==> src/rtl/edit_fifo_pkg.sv <==
// Shared constants, pointer-width helper and per-cycle operation decode for edit_fifo.
package edit_fifo_pkg;

  localparam int unsigned DefDataW = 2;
  localparam int unsigned DefDepth = 256;

  // Write-side view of the cycle; read acceptance is resolved separately from re.
  typedef enum logic [2:0] {
    OpNop,
    OpWr,
    OpRd,
    OpRdWr,
    OpDel,
    OpRepl,
    OpFlush
  } op_e;

  function automatic int unsigned ptr_w(input int unsigned depth);
    return $clog2(depth) + 1;
  endfunction

  function automatic op_e decode_op(input logic flush, input logic we, input logic re,
                                    input logic del);
    if (flush)           return OpFlush;
    else if (we && del)  return OpRepl;
    else if (del)        return OpDel;
    else if (we && re)   return OpRdWr;
    else if (we)         return OpWr;
    else if (re)         return OpRd;
    else                 return OpNop;
  endfunction

endpackage

==> src/rtl/fifo_sdp_ram.sv <==
// Simple dual-port RAM: synchronous write, registered read, no reset.
module fifo_sdp_ram #(
  parameter int unsigned DATA_W = 2,
  parameter int unsigned DEPTH  = 256,
  localparam int unsigned AW    = $clog2(DEPTH)
) (
  input  logic              clk,
  input  logic              wr_en,
  input  logic [AW-1:0]     wr_addr,
  input  logic [DATA_W-1:0] wr_data,
  input  logic              rd_en,
  input  logic [AW-1:0]     rd_addr,
  output logic [DATA_W-1:0] rd_data
);

  logic [DATA_W-1:0] mem [DEPTH];

  // Read-before-write: a same-address read returns the old word.
  always_ff @(posedge clk) begin
    if (wr_en) mem[wr_addr] <= wr_data;
    if (rd_en) rd_data <= mem[rd_addr];
  end

endmodule

==> src/rtl/edit_fifo.sv <==
// Parametrised symbol FIFO with occupancy, programmable thresholds, flush,
// delete/replace-newest and sticky overflow/underflow flags.
module edit_fifo
  import edit_fifo_pkg::*;
#(
  parameter int unsigned DATA_W   = DefDataW,
  parameter int unsigned DEPTH    = DefDepth,
  parameter int unsigned AF_LEVEL = DEPTH - 4,
  parameter int unsigned AE_LEVEL = 4
) (
  input  logic                      clk,
  input  logic                      rst,
  input  logic                      we,
  input  logic                      re,
  input  logic                      del,
  input  logic                      flush,
  input  logic [DATA_W-1:0]         data_in,
  output logic [DATA_W-1:0]         data_out,
  output logic                      out_valid,
  output logic [ptr_w(DEPTH)-1:0]   count,
  output logic                      empty,
  output logic                      full,
  output logic                      almost_full,
  output logic                      almost_empty,
  output logic                      overflow,
  output logic                      underflow
);

  localparam int unsigned PW = ptr_w(DEPTH);
  localparam int unsigned AW = PW - 1;
  localparam logic [PW-1:0] One    = PW'(1);
  localparam logic [PW-1:0] DepthC = PW'(DEPTH);
  localparam logic [PW-1:0] AfLvl  = PW'(AF_LEVEL);
  localparam logic [PW-1:0] AeLvl  = PW'(AE_LEVEL);

  logic [PW-1:0] r_ptr_q, r_ptr_d, w_ptr_q, w_ptr_d;
  logic          ovf_q, ovf_d, udf_q, udf_d;
  logic          out_valid_q, rd_seen_q;
  logic          rd_ok, plain_wr, wr_en;
  logic [AW-1:0] wr_addr;
  logic [PW-1:0] n_left, w_last;
  logic [DATA_W-1:0] ram_rd;
  op_e           op;

  assign count        = w_ptr_q - r_ptr_q;
  assign empty        = (count == '0);
  assign full         = (count == DepthC);
  assign almost_full  = (count >= AfLvl);
  assign almost_empty = (count <= AeLvl);
  assign overflow     = ovf_q;
  assign underflow    = udf_q;
  assign out_valid    = out_valid_q;
  // RAM output is unreset, so mask it until the first accepted read.
  assign data_out     = rd_seen_q ? ram_rd : '0;

  assign op     = decode_op(flush, we, re, del);
  assign rd_ok  = re && !empty && (op != OpFlush);
  assign n_left = count - (rd_ok ? One : '0);
  assign w_last = w_ptr_q - One;

  always_comb begin
    r_ptr_d  = r_ptr_q;
    w_ptr_d  = w_ptr_q;
    ovf_d    = ovf_q;
    udf_d    = udf_q;
    plain_wr = 1'b0;
    wr_en    = 1'b0;
    wr_addr  = w_ptr_q[AW-1:0];
    if (op == OpFlush) begin
      r_ptr_d = w_ptr_q;
      ovf_d   = 1'b0;
      udf_d   = 1'b0;
    end else begin
      if (rd_ok)   r_ptr_d = r_ptr_q + One;
      else if (re) udf_d   = 1'b1;
      case (op)
        OpWr, OpRdWr: plain_wr = 1'b1;
        OpRepl: begin
          if (n_left != '0) begin
            wr_en   = 1'b1;
            wr_addr = w_last[AW-1:0];
          end else begin
            plain_wr = 1'b1;
          end
        end
        OpDel: begin
          if (n_left != '0) w_ptr_d = w_last;
        end
        default: ;
      endcase
      if (plain_wr) begin
        if (!full || rd_ok) begin
          wr_en   = 1'b1;
          w_ptr_d = w_ptr_q + One;
        end else begin
          ovf_d = 1'b1;
        end
      end
    end
  end

  always_ff @(posedge clk or negedge rst) begin
    if (!rst) begin
      r_ptr_q     <= '0;
      w_ptr_q     <= '0;
      ovf_q       <= 1'b0;
      udf_q       <= 1'b0;
      out_valid_q <= 1'b0;
      rd_seen_q   <= 1'b0;
    end else begin
      r_ptr_q     <= r_ptr_d;
      w_ptr_q     <= w_ptr_d;
      ovf_q       <= ovf_d;
      udf_q       <= udf_d;
      out_valid_q <= rd_ok;
      rd_seen_q   <= rd_seen_q | rd_ok;
    end
  end

  fifo_sdp_ram #(
    .DATA_W (DATA_W),
    .DEPTH  (DEPTH)
  ) u_ram (
    .clk     (clk),
    .wr_en   (wr_en),
    .wr_addr (wr_addr),
    .wr_data (data_in),
    .rd_en   (rd_ok),
    .rd_addr (r_ptr_q[AW-1:0]),
    .rd_data (ram_rd)
  );

endmodule
==> config.mk <==
export PLATFORM = ihp-sg13g2
export DESIGN_NAME = edit_fifo
export DESIGN_NICKNAME = d
export VERILOG_FILES = /design/src/rtl/edit_fifo_pkg.sv /design/src/rtl/fifo_sdp_ram.sv /design/src/rtl/edit_fifo.sv
export SDC_FILE = /design/constraint.sdc
export NUM_CORES = 1
export LEC_CHECK = 0
export ABC_AREA = 1
export BUFFER_PORTS_ARGS = -buffer_cell sg13g2_buf_2
export CAP_MARGIN = 20
export CORE_UTILIZATION = 49
export DETAILED_ROUTE_END_ITERATION = 6
export PLACE_DENSITY = 0.67
export SLEW_MARGIN = 15
export SYNTH_ARGS = -nofsm -noshare
export SYNTH_HDL_FRONTEND = slang
export SYNTH_HIERARCHICAL = 1
export SYNTH_SLANG_ARGS = --single-unit
==> constraint.sdc <==
create_clock -name clk -period 3.41 [get_ports clk]
set_input_delay 1.023 -clock clk [delete_from_list [all_inputs] [get_ports clk]]
set_output_delay 1.023 -clock clk [all_outputs]
set_load 0.01 [all_outputs]
==> impl_results.md, run 1 <==
- Synthesis warning total: 4
- CP required: 3.61 ns
- Hold Crit Class: register to register
- Comb power frac: 0.275
- Dpl cells: 4161
- Crit end category: register
- Mux contribution to synthesized area: 0
- RePlAce Congestion: 0.447
- Vias in the first global route: 24200
- DRT Pass-1 Iters: 5
- Initial DRC Count: 1254
- CTS Hold Buffers Added: 0
- Core area: 109000 um^2
- Max-slew violation count: 0
- Crit Path Category: register to register
- Top cell by count, worst path: nand2_2
- Seq/Total Area, Yosys: 0.488
- CTS tree: built
- Final hold violations: 0
- Top Ports: 26
- CTS Sinks: 536
- Worst-Margin Slew: 0.472 ns
- Clk slew on worst S/H paths: 0.03 ns
- Clock share of power: 0.276
- Largest net degree at the start of global routing: 17
- Port buffer count: 25
- Mean Syn Cell Area: 15.4 um^2
- Total power draw: 22.2 mW
- Vias: 24700
- Total GRT Usage: 0.108
- CTS max path bufs: 3
- Die width: 366 um
- Leakage: 3260 nW
- Cell count after synthesis: 3505
- Final WL: 112000 um
- Largest family of logic cells by synthesized area: simple AND/OR/NAND/NOR gates
- Outcome: finished, violations left
- Dpl cell area: 56500 um^2
- Insertion delay to the later sink of the worst-skew pair: 0.34 ns
- Routed Antenna Nets: 0
- Worst path max stage delay: 0.25 ns
- Seq cells post-synth: 536
- Sequential fraction of design power: 0.448
- Initial Util: 0.494
- Slew HR: 0.812
- Avg WL per Cell: 26.1 um
- Nets@finish: 4298
- Antenna violations before repair: 0
- Peak VDD IR: 11.2 mV
- First-pass GRT wire length: 169000 um
- Routed vias/inst: 5.74
- N_taps: 0
- Die height: 366 um
- Grt ovf: 0
- Failing checks: fanout limit
- Yosys cell types: 34
- Worst hold slack: 0.279 ns
- P_sw: 6.22 mW
- Ant diodes: 0
- Crit Path Max Fanout: 6
- Row count: 87
- Critical Path AT: 3.38 ns
- Tcrit/Tclk final: 0.933
- Max Clock Skew: 0.00732 ns
- Finished Core Util: 0.567
- Drt drc: 0
- Die area: 134000 um^2
- Max Freq: 314 MHz
- Xor and xnor area share after synthesis: 0.00755
- Num CTS Buffers: 84
- H-tree levels: 4
- Fraction of layout cells with a size suffix above 1: 0.117
- Compound-gate portion of the synthesized area: 0.112
- Detailed placement HPWL: 82000 um
- Internal power: 15.9 mW
- RSZ-0062 raised after global routing: yes
- Max Cap Viol: 0
- Net Sw Frac: 0.281
- Cell area after synthesis: 53800 um^2
- Pwr/cell area: 359 nW/um^2
- CP startpoint kind: register
- Max-fanout violation count: 1
- Final Non-Filler Cells: 4301
- Min Clock Period, post-route: 3.18 ns
- CTS Root Cell: buf_16
- Fin area: 61800 um^2
- Post-synthesis simple-gate area fraction: 0.295
- Final setup vio count: 0
- Crit-path slowest cell: nor3_2
- Area Growth Syn to Fin: 14.7%
metal layers:
| layer | global-route usage | wire, um |
|---|---|---|
| Metal5 | 0.000717 | 298 |
| Metal4 | 0.00188 | 4190 |
| Metal3 | 0.189 | 53400 |
| Metal2 | 0.243 | 54500 |
through the flow:
| stage | TNS (ns) | setup WS, ns |
|---|---|---|
| 6_report | 0 | 0.228 |
| 5_1_grt | -4.90 | -0.104 |
| 4_1_cts | 0 | 0.00383 |
| 3_5_place_dp | -4.77 | -0.201 |
| 3_3_place_gp | -4.64 | -0.225 |
| 2_1_floorplan | 0 | 0.640 |
synthesized netlist by cell type (all sizes together):
cell type | number | share of area
nand2b | 255 | 0.045
xnor2 | 22 | 0.0059
nand2 | 1092 | 0.16
xor2 | 6 | 0.0016
buf | 246 | 0.079
a22oi | 8 | 0.0016
nand4 | 5 | 0.0010
dfrbpq | 536 | 0.49
a21o | 1 | 0.00024
o21ai | 569 | 0.096
inv | 162 | 0.018
nor3 | 31 | 0.0059
tiehi | 1 | 0.00013
nand3 | 354 | 0.060
nor4 | 3 | 0.00081
nor2b | 5 | 0.00091
nor2 | 91 | 0.012
a21oi | 83 | 0.015
nand3b | 35 | 0.0083
placed cells by master, fill, tap and decap left out, drive strengths merged:
master	n
nand4	5
nor2b	5
dfrbpq	536
o21ai	569
nand3b	35
nor4	3
xnor2	22
nand2	1092
a21o	1
nand3	354
tiehi	514
nor2	91
nor3	31
inv	162
nand2b	255
xor2	6
buf	529
a22oi	8
a21oi	83
worst max-delay path, delay by kind of cell, from the launching register on:
family	cells	cell delay, ns
AND/OR/NAND/NOR	20	1.78
buffers and inverters	4	0.49
XOR/XNOR	3	0.45
flip-flops	1	0.22
AO/OA/AOI/OAI	1	0.11
state kept, by name (all words and copies together) (netlist names):
signal	cells
u_ram/mem	512
r_ptr_q	9
w_ptr_q	9
u_ram/rd_data	2
out_valid	1
overflow	1
rd_seen_q	1
underflow	1
area by class of cell:
cell class | count | area [um^2]
clock buffers | 97 | 4400
multi-input cells | 2560 | 22600
tie cells | 514 | 3730
inverters | 162 | 958
fillers | 6012 | 47200
repair buffers | 432 | 3830
flip-flops and latches | 536 | 26300
power by group through the flow:
stage	combinational [mW]	sequential [mW]	clock (mW)
floorplan	5.12	9.92	0
global placement	5.72	9.99	0
detailed placement	5.75	9.99	0
CTS	5.81	9.93	6.16
global route	6.77	9.98	6.39
finish	6.10	9.93	6.12
kinds of logic after synthesis:
logic type,Yosys count
buf+inv,408
other cells,1
flops,536
compound gates,661
xor+xnor,28
simple gates,1871
timing repair:
action	CTS	global route
pin swaps	0	23
setup endpoints to repair	96	507
gates resized for setup	5	86
setup buffers	3	40
worst paths after layout:
path	startpoint	end	slack, ns	cells after the start
setup / recovery	r_ptr_q[2]	u_ram/mem[13][0]	0.23	28
min in group asynchronous	rst	underflow	0.95	1
hold / removal	underflow	underflow	0.28	2
hold reg to reg	underflow	underflow	0.28	2
setup reg to reg	r_ptr_q[2]	u_ram/mem[13][0]	0.23	28
max in group asynchronous	rst	r_ptr_q[2]	2.15	2
(Power assumes the default switching activity.)
==> inputs of run 2 (changes only) <==
Settings changed: CELL_PAD_IN_SITES_DETAIL_PLACEMENT set to 0, CELL_PAD_IN_SITES_GLOBAL_PLACEMENT set to 2, CORE_UTILIZATION 49 to 43, PLACE_DENSITY 0.67 to not set, PLACE_DENSITY_LB_ADDON set to 0.1.
==> run 2 against run 1 <==
Effect of this change: the run still ends with fanout limit unresolved; cell area rose by 1.2%; critical path type unchanged; largest power group unchanged; non-clock buffer count up 23; clock skew hardly changed; critical endpoint is now u_ram/mem[82][1].
==> impl_results.md, run 2 (synthesized netlist as in run 1, its figures left out) <==
- Tcrit/Tclk final: 0.946 (was 0.933)
- Area Growth Syn to Fin: 16.0% (was 14.7%)
- CP startpoint kind: register (unchanged)
- Crit Path Category: register to register (unchanged)
- Largest register FFs: 512 (unchanged)
- Worst Min Path Start: u_ram/mem[172][0] (was underflow)
- Final hold violations: 0 (unchanged)
- Insertion delay to the later sink of the worst-skew pair: 0.34 ns (about the same)
- CTS max path bufs: 3 (unchanged)
- Vias in the first global route: 24800 (was 24200)
- Port buffer count: 25 (unchanged)
- Crit Path Max Fanout: 7 (was 6)
- Row count: 93 (was 87)
- CP top delay family: simple AND/OR/NAND/NOR gates (unchanged)
- CP required: 3.61 ns (about the same)
- CTS Sinks: 536 (unchanged)
- Most common cell after layout, fill and taps aside: nand2_1 (unchanged)
- Final setup vio count: 0 (unchanged)
- RePlAce Congestion: 0.461 (was 0.447)
- First-pass GRT wire length: 183000 um (was 169000 um)
- Outcome: finished, violations left (unchanged)
- Hold EP: u_ram/mem[172][0] (was underflow)
- DRT Pass-1 Iters: 4 (was 5)
- Max Cap Viol: 0 (unchanged)
- Total GRT Usage: 0.104 (was 0.108)
- Antenna violations before repair: 0 (unchanged)
- Max-fanout violation count: 2 (was 1)
- Hold Crit Class: register to register (unchanged)
- Top cell by count, worst path: nand2_2 (unchanged)
- Failing checks: fanout limit (unchanged)
- Crit end category: register (unchanged)
- Pwr/cell area: 360 nW/um^2 (was 359 nW/um^2)
- Worst-Margin Slew: 0.437 ns (was 0.472 ns)
- Largest net degree at the start of global routing: 17 (unchanged)
- Vias: 24900 (was 24700)
- Slew HR: 0.826 (was 0.812)
- H-tree levels: 4 (unchanged)
- Num CTS Buffers: 84 (unchanged)
- Routed Antenna Nets: 0 (unchanged)
- Max Freq: 310 MHz (was 314 MHz)
- Detailed placement HPWL: 92500 um (was 82000 um)
- Max Clock Skew: 0.00758 ns (was 0.00732 ns)
- Nets@finish: 4321 (was 4298)
- CP Buf/Inv Count: 8 (was 4)
- Worst path max stage delay: 0.19 ns (was 0.25 ns)
- Dpl cells: 4177 (was 4161)
- Worst hold slack: 0.285 ns (was 0.279 ns)
- Flop2flop setup slack: 0.19 ns (was 0.23 ns)
- Initial Util: 0.434 (was 0.494)
- Min Clock Period, post-route: 3.22 ns (was 3.18 ns)
- WHS Path Cells: 2 (unchanged)
- Top Registers: u_ram/mem x512, r_ptr_q x9, w_ptr_q x9 (unchanged)
- Die width: 389 um (was 366 um)
- CTS Root Cell: buf_16 (unchanged)
- CTS Hold Buffers Added: 0 (unchanged)
- RSZ-0062 raised after global routing: yes (unchanged)
- Leakage: 4160 nW (was 3260 nW)
- Reg2reg end: u_ram/mem[82][1] (was u_ram/mem[13][0])
- Peak VDD IR: 18.4 mV (was 11.2 mV)
- R2r worst-path depth: 32 (was 28)
- Die area: 151000 um^2 (was 134000 um^2)
- Core area: 124000 um^2 (was 109000 um^2)
- N_taps: 0 (unchanged)
- WP depth: 32 (was 28)
- CTS tree: built (unchanged)
- Grt ovf: 0 (unchanged)
- Clk slew on worst S/H paths: 0.03 ns (about the same)
- Most frequent cells in the layout: nand2_1, o21ai_1, dfrbpq_1, tiehi, nand3_1 (unchanged)
- Top reg by flops: u_ram/mem (unchanged)
- Final WL: 123000 um (was 112000 um)
- Die height: 389 um (was 366 um)
- Drt drc: 0 (unchanged)
- Final Non-Filler Cells: 4327 (was 4301)
- Max-slew violation count: 0 (unchanged)
- Top Ports: 26 (unchanged)
- Crit-path slowest cell: nor3_1 (was nor3_2)
- R2r startpoint: r_ptr_q[1] (was r_ptr_q[2])
- Fillers: 7274 (was 6012)
- Routed vias/inst: 5.76 (was 5.74)
- Fraction of layout cells with a size suffix above 1: 0.130 (was 0.117)
- Avg WL per Cell: 28.5 um (was 26.1 um)
- Critical Path AT: 3.43 ns (was 3.38 ns)
- Initial DRC Count: 1266 (was 1254)
## run 2: cell types whose count changed in the layout (fill, tap and decap cells not counted), moves of 2 or more
cell	change
buf_8	+27
nand2_1	-22
nand2_2	+22
buf_2	+17
buf_4	-14
buf_1	-9
antennanp	+3
buf_16	+2
inv_2	-2
## run 2: report_power, final
part	switching, mW	total, mW	internal (mW)
clock network	2.03	6.16	4.13
logic	4.12	6.43	2.31
registers	0.294	9.93	9.64
total	6.44	22.5	16.1
## run 2: final cells by class
class                   instances  area [um^2]  share of cell area
diodes                          3         16.3            0.000261
clock buffers                  97         4400              0.0704
inverters                     162          960              0.0154
multi-input cells            2560        22700               0.363
flip-flops and latches        536        26300               0.420
tie cells                     514         3730              0.0597
repair buffers                455         4440              0.0711
## run 2: metrics by stage
step	setup TNS (ns)	area, um^2	setup slack, ns	util	total power, mW
final	0	62500	0.185	0.503	22.5
after global placement	-11.81	56600	-0.260	0.456	16.0
after global routing	-5.23	62500	-0.118	0.503	23.6
after CTS	-0.0212	61100	-0.0197	0.492	22.3
after detailed placement	-11.73	56600	-0.250	0.456	16.0
after floorplan	0	57600	0.640	-	15.0
## run 2: timing repair
action,4_1_cts,5_1_grt
gates resized for setup,7,153
pin swaps,3,27
endpoints found under the setup margin,340,512
setup buffers,5,45
## run 2: how the worst max path moves through the flow
stage                from  slack, ns                 to
3_5_place_dp   r_ptr_q[0]      -0.25  u_ram/mem[235][0]
5_1_grt        r_ptr_q[0]      -0.12   u_ram/mem[82][1]
3_3_place_gp   r_ptr_q[0]      -0.26  u_ram/mem[219][1]
4_1_cts        r_ptr_q[0]      -0.02  u_ram/mem[217][0]
2_1_floorplan  r_ptr_q[0]       0.64  u_ram/mem[128][0]
6_report       r_ptr_q[1]       0.19   u_ram/mem[82][1]
## run 2: routing by layer
| layer | part of all wire | vias up | global-route usage | wire length, um |
|---|---|---|---|---|
| Metal3 | 0.46 | 499 | 0.174 | 56400 |
| Metal5 | 0.00039 | - | 0 | 48 |
| Metal1 | - | 13000 | - | - |
| Metal2 | 0.51 | 11500 | 0.247 | 63300 |
| Metal4 | 0.030 | 6 | 0.00118 | 3660 |
## run 2: worst min-delay path: stages (launching register included)
cell and delay, ns:
dfrbpq_1 0.17, nand2_1 0.04, o21ai_1 0.04
